--- src/rtl/modulo_entrada.sv ---
// Input-side companion to the IN path: debounces the pushbutton, queues switch
// bytes on each press and hands them to the control unit through a le/pronto handshake.
module modulo_entrada #(
    parameter int DEBOUNCE = 16,
    parameter int DEPTH    = 4
) (
    input  logic                     clk,
    input  logic                     rst,
    input  logic                     chave,
    input  logic [7:0]               dadosIN,
    input  logic                     le,
    output logic [31:0]              dadoSaida,
    output logic                     pronto,
    output logic                     vazio,
    output logic                     cheio,
    output logic [$clog2(DEPTH):0]   contagem,
    output logic                     perdido
);

    localparam int PW  = $clog2(DEPTH);
    localparam int CW  = PW + 1;
    localparam int DBW = $clog2(DEBOUNCE);
    localparam logic [CW-1:0]  FULLCOUNT = CW'(DEPTH);
    localparam logic [DBW-1:0] DBMAX     = DBW'(DEBOUNCE - 1);

    typedef enum logic [1:0] {OCIOSO, ESPERA, ENTREGA, LIBERA} estado_t;

    logic           chaveS1, chaveS2;
    logic [7:0]     dadosS1, dadosS2;
    logic           nivelAceito;
    logic [DBW-1:0] contDeb;
    logic           captura;

    logic [7:0]     mem [DEPTH];
    logic [PW-1:0]  wrPtr, rdPtr;
    logic [CW-1:0]  nextCount;
    logic           wrEn, pop;

    estado_t        estado, proxEstado;

    always_ff @(posedge clk or posedge rst) begin
        if (rst) begin
            chaveS1 <= 1'b1;
            chaveS2 <= 1'b1;
            dadosS1 <= '0;
            dadosS2 <= '0;
        end else begin
            chaveS1 <= chave;
            chaveS2 <= chaveS1;
            dadosS1 <= dadosIN;
            dadosS2 <= dadosS1;
        end
    end

    // The accepted level only moves after DEBOUNCE consecutive differing cycles;
    // only the press direction (1->0) raises captura for one cycle.
    always_ff @(posedge clk or posedge rst) begin
        if (rst) begin
            nivelAceito <= 1'b1;
            contDeb     <= '0;
            captura     <= 1'b0;
        end else begin
            captura <= 1'b0;
            if (chaveS2 == nivelAceito) begin
                contDeb <= '0;
            end else if (contDeb == DBMAX) begin
                contDeb     <= '0;
                nivelAceito <= chaveS2;
                captura     <= nivelAceito & ~chaveS2;
            end else begin
                contDeb <= contDeb + 1'b1;
            end
        end
    end

    // A pop in the same cycle frees a slot, so a capture into a full FIFO still lands.
    assign wrEn = captura & (~cheio | pop);

    always_comb begin
        nextCount = contagem;
        if (wrEn && !pop) begin
            nextCount = contagem + 1'b1;
        end else if (!wrEn && pop) begin
            nextCount = contagem - 1'b1;
        end
    end

    always_ff @(posedge clk) begin
        if (wrEn) begin
            mem[wrPtr] <= dadosS2;
        end
    end

    always_ff @(posedge clk or posedge rst) begin
        if (rst) begin
            wrPtr     <= '0;
            rdPtr     <= '0;
            contagem  <= '0;
            vazio     <= 1'b1;
            cheio     <= 1'b0;
            perdido   <= 1'b0;
            dadoSaida <= '0;
        end else begin
            if (wrEn) begin
                wrPtr <= wrPtr + 1'b1;
            end
            if (pop) begin
                rdPtr     <= rdPtr + 1'b1;
                dadoSaida <= {24'd0, mem[rdPtr]};
            end
            if (captura && !wrEn) begin
                perdido <= 1'b1;
            end
            contagem <= nextCount;
            vazio    <= (nextCount == '0);
            cheio    <= (nextCount == FULLCOUNT);
        end
    end

    always_ff @(posedge clk or posedge rst) begin
        if (rst) begin
            estado <= OCIOSO;
        end else begin
            estado <= proxEstado;
        end
    end

    always_comb begin
        proxEstado = estado;
        case (estado)
            OCIOSO:  if (le) proxEstado = vazio ? ESPERA : ENTREGA;
            ESPERA:  if (!le) proxEstado = OCIOSO;
                     else if (!vazio) proxEstado = ENTREGA;
            ENTREGA: proxEstado = le ? LIBERA : OCIOSO;
            LIBERA:  if (!le) proxEstado = OCIOSO;
            default: proxEstado = OCIOSO;
        endcase
    end

    // Pop decisions use the registered vazio, so a same-cycle capture is never bypassed.
    always_comb begin
        pronto = (estado == ENTREGA);
        pop    = 1'b0;
        if ((estado == OCIOSO || estado == ESPERA) && le && !vazio) begin
            pop = 1'b1;
        end
    end

endmodule

--- config.mk ---
export PLATFORM = asap7
export DESIGN_NAME = modulo_entrada
export DESIGN_NICKNAME = d
export VERILOG_FILES = /design/src/rtl/modulo_entrada.sv
export SDC_FILE = /design/constraint.sdc
export NUM_CORES = 1
export LEC_CHECK = 0
export ABC_AREA = 1
export BUFFER_PORTS_ARGS = -buffer_cell BUFx4_ASAP7_75t_R
export CORE_MARGIN = 2
export CORE_UTILIZATION = 59
export CORNER = WC
export CTS_BUF_LIST = BUFx4_ASAP7_75t_R
export CTS_CLUSTER_DIAMETER = 15
export CTS_CLUSTER_SIZE = 20
export DETAILED_ROUTE_END_ITERATION = 10
export GPL_TIMING_DRIVEN = 1
export PLACE_DENSITY = 0.94
export SYNTH_ARGS = -nofsm -noshare
export SYNTH_HDL_FRONTEND = slang
export SYNTH_SLANG_ARGS = --single-unit
--- constraint.sdc ---
# times in ps, capacitances in fF
create_clock -name clk -period 468 [get_ports clk]
set_clock_uncertainty 10 [all_clocks]
set_input_delay 93.6 -clock clk [delete_from_list [all_inputs] [get_ports clk]]
set_output_delay 93.6 -clock clk [all_outputs]
set_load 0.5 [all_outputs]
Word-level counts from Yosys, hierarchy flattened

Memories as Yosys holds them, arrays and structs flattened. A register that Yosys moved wholly into a read port is not among the register bits.
Cells that the tools add are included.

Flip-flop bits (word level): 36
Bits in writable memories: 32
Input bits: 12
Output and inout port bits: 39
Logic and storage cells: 64
Memories: 1

Memory list:

| memory | words | width | rd ports | clocked after Yosys merged registers in | write ports | RTL line | source |
|---|---|---|---|---|---|---|---|
| mem    | 4     | 8     | 1        | 1                                       | 1           | 34       | `logic [7:0] mem [DEPTH];` |

$add $sub $neg: 5
Equal/unequal tests: 9
Muxes and demuxes: 16
Bitwise gates (word level): 6
Reductions and logical operators: 13

Operators with widths:

| operator                                                           | number |
|---|---|
| 2-bit two-way mux                                                  | 6 |
| 4-bit two-way mux                                                  | 2 |
| 2-bit one-hot mux with 4 select lines                              | 1 |
| 3-bit two-way mux                                                  | 2 |
| 1-bit logical AND                                                  | 5 |
| 1-bit two-way mux                                                  | 5 |
| 2-bit by 1-bit adder with 2-bit output, second input constant      | 2 |
| 4-bit by 1-bit adder with 4-bit output, second input constant      | 1 |
| 2-bit == test, second input constant                               | 2 |
| 4-bit == test, second input constant                               | 1 |
| 2-bit != test, second input constant                               | 2 |
| 3-bit by 1-bit adder with 3-bit output, second input constant      | 1 |
| 3-bit == test, second input constant                               | 1 |
| 1-bit zero test                                                    | 3 |
| 3-bit zero test                                                    | 1 |
| 3-bit != test, second input constant                               | 1 |
| 1-bit inverter                                                     | 3 |
| 3-bit AND reduction                                                | 1 |
| 3-bit by 1-bit subtractor with 3-bit output, second input constant | 1 |
| 1-bit AND                                                          | 2 |
| 2-bit by 1-bit == test with 1-bit output, second input constant    | 1 |
| 2-bit zero test                                                    | 1 |
| 2-bit AND reduction                                                | 1 |
| 1-bit == test                                                      | 1 |
| other kinds (2)                                                    | 2 |

Longest topological paths before layout

Depth in word-level cells: 12
Mapped depth: 8
Gate-level depth less buffers: 7

Least setup slack after synthesis

OpenSTA, ideal clock, no wires.

Kind: flip-flop to flip-flop
From: register vazio
To: memory mem[1][6]
Library setup time: 9.2 ps
Arrival time: 386.4 ps
Required time: 448.8 ps
Slack: 62.4 ps
Cell stages (with the launch flop): 9
Buffers on the path: 1
Period minus slack after synthesis: 405.6 ps
Cell sequence: DFFASRHQNx1 NAND2x2 NOR2x2 NOR2x2 NOR2x2 NAND2x2 BUFx6f NOR2x1 AO21x2

Cells in the longest elaborated chain, start to end: 7

Ends and longest elaborated chain:

| element                                 | RTL line | source |
|---|---|---|
| from (decl)                             | 14       | `output logic vazio,` |
| from (signal assigned)                  | 115      | `vazio <= (nextCount == '0);` |
| 1-bit zero test                         | 144      | `if ((estado == OCIOSO \|\| estado == ESPERA) && le && !vazio) begin` |
| 1-bit logical AND                       | 144      |  |
| 1-bit two-way mux                       | 144      |  |
| 1-bit bitwise OR                        | 77       | `assign wrEn = captura & (~cheio \| pop);` |
| 1-bit AND                               | 77       |  |
| 1-bit two-way mux                       | 89       | `if (wrEn) begin` |
| 1-bit two-way mux (implied by the code) | 90       | `mem[wrPtr] <= dadosS2;` |
| to (decl)                               | 34       |  |

No other way between the ends.

Final worst setup path

From: register estado[1]
To: memory mem[1][6]

Cells in the longest elaborated chain, start to end: 9
Elaborated cells between the ends (all ways): 10
Classes of those cells: 1 x eq/ne; 3 x mux; 2 x bitwise; 4 x reduce/logical

Ends and longest elaborated chain:

| element                                                                     | RTL line | source |
|---|---|---|
| from (decl)                                                                 | 39       | `estado_t estado, proxEstado;` |
| from (signal assigned)                                                      | 124      | `estado <= proxEstado;` |
| 2-bit by 1-bit == test with 1-bit output or 2-bit zero test (tied branches) | 144      |  |
| 1-bit logical OR *                                                          | 144      |  |
| 1-bit logical AND * (2 in a row)                                            | 144      |  |
| 1-bit two-way mux *                                                         | 144      |  |
| 1-bit bitwise OR *                                                          | 77       |  |
| 1-bit AND *                                                                 | 77       |  |
| 1-bit two-way mux *                                                         | 89       |  |
| 1-bit two-way mux (implied by the code) *                                   | 90       |  |

Mark *: on every way between the ends. The rest lies on a longest branch, timed or not.

==> flow_summary.toml <==
[detailed_routing]
wl_per_cell_um = 1.57
antenna_left = 0
firstDrtPassIters = 3
drt_iter0_drc = 92
vias_per_cell = 5.94
drc = 0
wl_um = 778
via_count = 2932

[critical_path]
worst_setup_path_start_kind = "flip-flop"
critPathCaptureType = "flip-flop"
crit_arrival_ps = 515
worstPathCellList = "NAND2x2, NOR2x2, NOR2x2, NOR2x2, NAND2x2, NOR2x1, AO21x2"
slowest_stage = "DFFASRHQNx1"
r2r_slack_ps = 31
crit_start = "estado[1]"
cp_num_buf_inv = 0
cp_top_family = "simple AND/OR/NAND/NOR gates"
r2r_start = "estado[1]"
slowest_delay_ps = 131
path_common_cell = "NOR2x2"
cp.required_ps = 546
worstRegToRegCells = 7
worstReg2RegEnd = "mem[1][6]"
crit_type = "reg -> reg"
path_max_fanout = 16

[clock_network]
clock-sinks = 76
cts_htree_levels = 3
clk_latency_ps = 92
clk_path_buf_depth = 2
cts_tree = "built"
cts-buffers-inserted = 9
post_cts_resize_count = 0
clockRootBuffer = "BUFx4"
clk_pin_slew_ps = 38

[global_route]
grt_max_degree = 34
grt_usage_pct = 5.79
grt_pass1_vias = 2829
grt_overflow_total = 0
grt_pass1_wl_mm = 1.27

[synthesis]
synth_top_area_cell = "DFFASRHQNx1"
synthFlopType = "DFFASRHQNx1"
synth_cells = 339
yosysSeqAreaShare_pct = 53.3
synthDistinctLibCells = 24
ys_ff_latch = 76
synth_area_um2 = 48.8
syn_avg_cell_area_um2 = 0.144
synth_top_cell_area_share_pct = 34.2
async_reset_ff_share_pct = 57.9
yosysWarnings = 1
ys_top_cells_by_area = "DFFASRHQNx1 (34%), DFFHQNx1 (19%), NOR2x1 (9.3%), AO21x1 (8.6%), INVx1 (4.9%)"
synth_most_common_cell = "INVx1"
synth_commonest_cells = "INVx1 (55), NOR2x1 (52), AO21x1 (48), DFFASRHQNx1 (44), DFFHQNx1 (32)"

[sta]
post-route-min-period_ps = 437
fin_hold_ws_ps = 25.1
slew_headroom_pct = 39.3
finalCritPeriodShare_pct = 93.5
finalSetupTns_ps = 0
max_freq_mhz = 2290
finalHoldViolations = 0
setup_viol = 0
rsz0062_at_grt = "no"
slew_violations = 0
worst_slew_pin_slew_ps = 194

[die]
start_util_pct = 60.8
die_width_um = 13.1
ioPinCount = 51
chipHeight_um = 13.1
row_count = 33
die-area_um2 = 172
fp.coreArea_um2 = 80.4

[final_layout]
fin_area_um2 = 56.2
final_nets = 435
area_delta_synth_final_pct = 15.2
n_antenna_cell = 0
instances_no_fill = 494
layout-drive-gt1-share_pct = 20.6

[placement]
dp.final_hpwl_um = 599
place_area_um2 = 54.1
dpl.cell_count = 469
gp_routability_congestion = 0.546
io_buffers = 26

[status]
status = "completed"

[power_and_ir_drop]
pwr_density_cell_mw_per_mm2 = 7000
power_leakage_uw = 0.541
peakVddDrop_mv = 3.01

[min_path]
hold_path.class = "in -> reg"
hold_end = "dadosS1[5]"
whs_path_depth = 2
hold_start = "dadosIN[5]"

[run]
maxCapViolCount = 0
registers in the layout, indices dropped and copies added, names as in the netlist:
register and count:
captura 1, chaveS2 1, nivelAceito 1, dadosS1 8, wrPtr 2, estado 2, contagem 3, contDeb 4
perdido 1, chaveS1 1, vazio 1, dadoSaida 8, mem 32, rdPtr 2, cheio 1, dadosS2 8
worst max-delay path by stage:
stage | to | slack [ps] | cells after the start
5_1_grt | mem[1][1] | 15 | 7
6_report | mem[1][6] | 31 | 7
2_1_floorplan | mem[1][6] | 62 | 8
3_5_place_dp | mem[1][6] | 41 | 8
4_1_cts | mem[1][6] | 33 | 7
3_3_place_gp | mem[1][7] | 48 | 8
logic make-up (layout without fill, tap and decap cells):
logic type             count (synthesis)  in the layout  share of synthesized area [%]
AO/OA/AOI/OAI                         86             86                           17.9
AND/OR/NAND/NOR                       80             80                           16.0
XOR/XNOR                               7              7                           2.30
other                                  2             68                          0.179
buffers and inverters                 88            111                           10.3
flip-flops                            76             76                           53.3
layer usage:
metal / wire (µm) / GRT usage [%] / up-vias
M1: - / - / 1139
M5: 25 / 1.98 / 0
M7: 0 / 0.103 / -
M6: 0 / 0 / 0
M3: 413 / 12.6 / 164
M4: 73 / 2.31 / 40
M2: 264 / 11.3 / 1589
power breakdown:
group	switching [µW]	leakage, µW	internal [µW]	total (µW)
combinational	61.1	0.321	70.7	132
clock	52.8	0.0239	34.7	87.5
sequential	15.4	0.196	159	174
area by class of cell:
type / instances / area, µm²
flip-flops and latches: 76 / 26.0
fillers: 388 / 24.1
multi-input cells: 173 / 17.7
repair buffers: 40 / 3.72
tie cells: 68 / 2.97
inverters: 55 / 2.42
well taps: 66 / 1.92
clock buffers: 10 / 1.02
clock inverters: 6 / 0.481
through the flow:
stage / total power (µW) / setup WS, ps / util [%]
2_1_floorplan: 279 / 62.4 / -
3_3_place_gp: 308 / 47.8 / 67.3
3_5_place_dp: 311 / 40.7 / 67.3
4_1_cts: 395 / 32.8 / 69.8
5_1_grt: 410 / 15.0 / 70.0
6_report: 394 / 30.6 / 70.0
repair_timing:
item                                   in CTS  in global routing
endpoints found under the hold margin       7                  2
hold buffers                                7                  2
setup buffers                               0                  0
cell usage in the layout (no fill, tap or decap), types with 4 or more instances in the layout:
cell type    netlist  layout
AND2x2             8       8
AND3x1             4       4
AO21x1            48      48
AO21x2             4       4
AO221x1            8       8
BUFx2             30      11
BUFx4              0      36
DFFASRHQNx1       44      44
DFFHQNx1          32      32
INVx1             55      54
NAND2x1            5       5
NAND2x2            4       4
NOR2x1            52      52
OA21x2             4       4
OAI21x1           19      19
TIEHIx1            1      44
TIELOx1            1      24
XOR2x2             4       4
(Power assumes the default switching activity.)
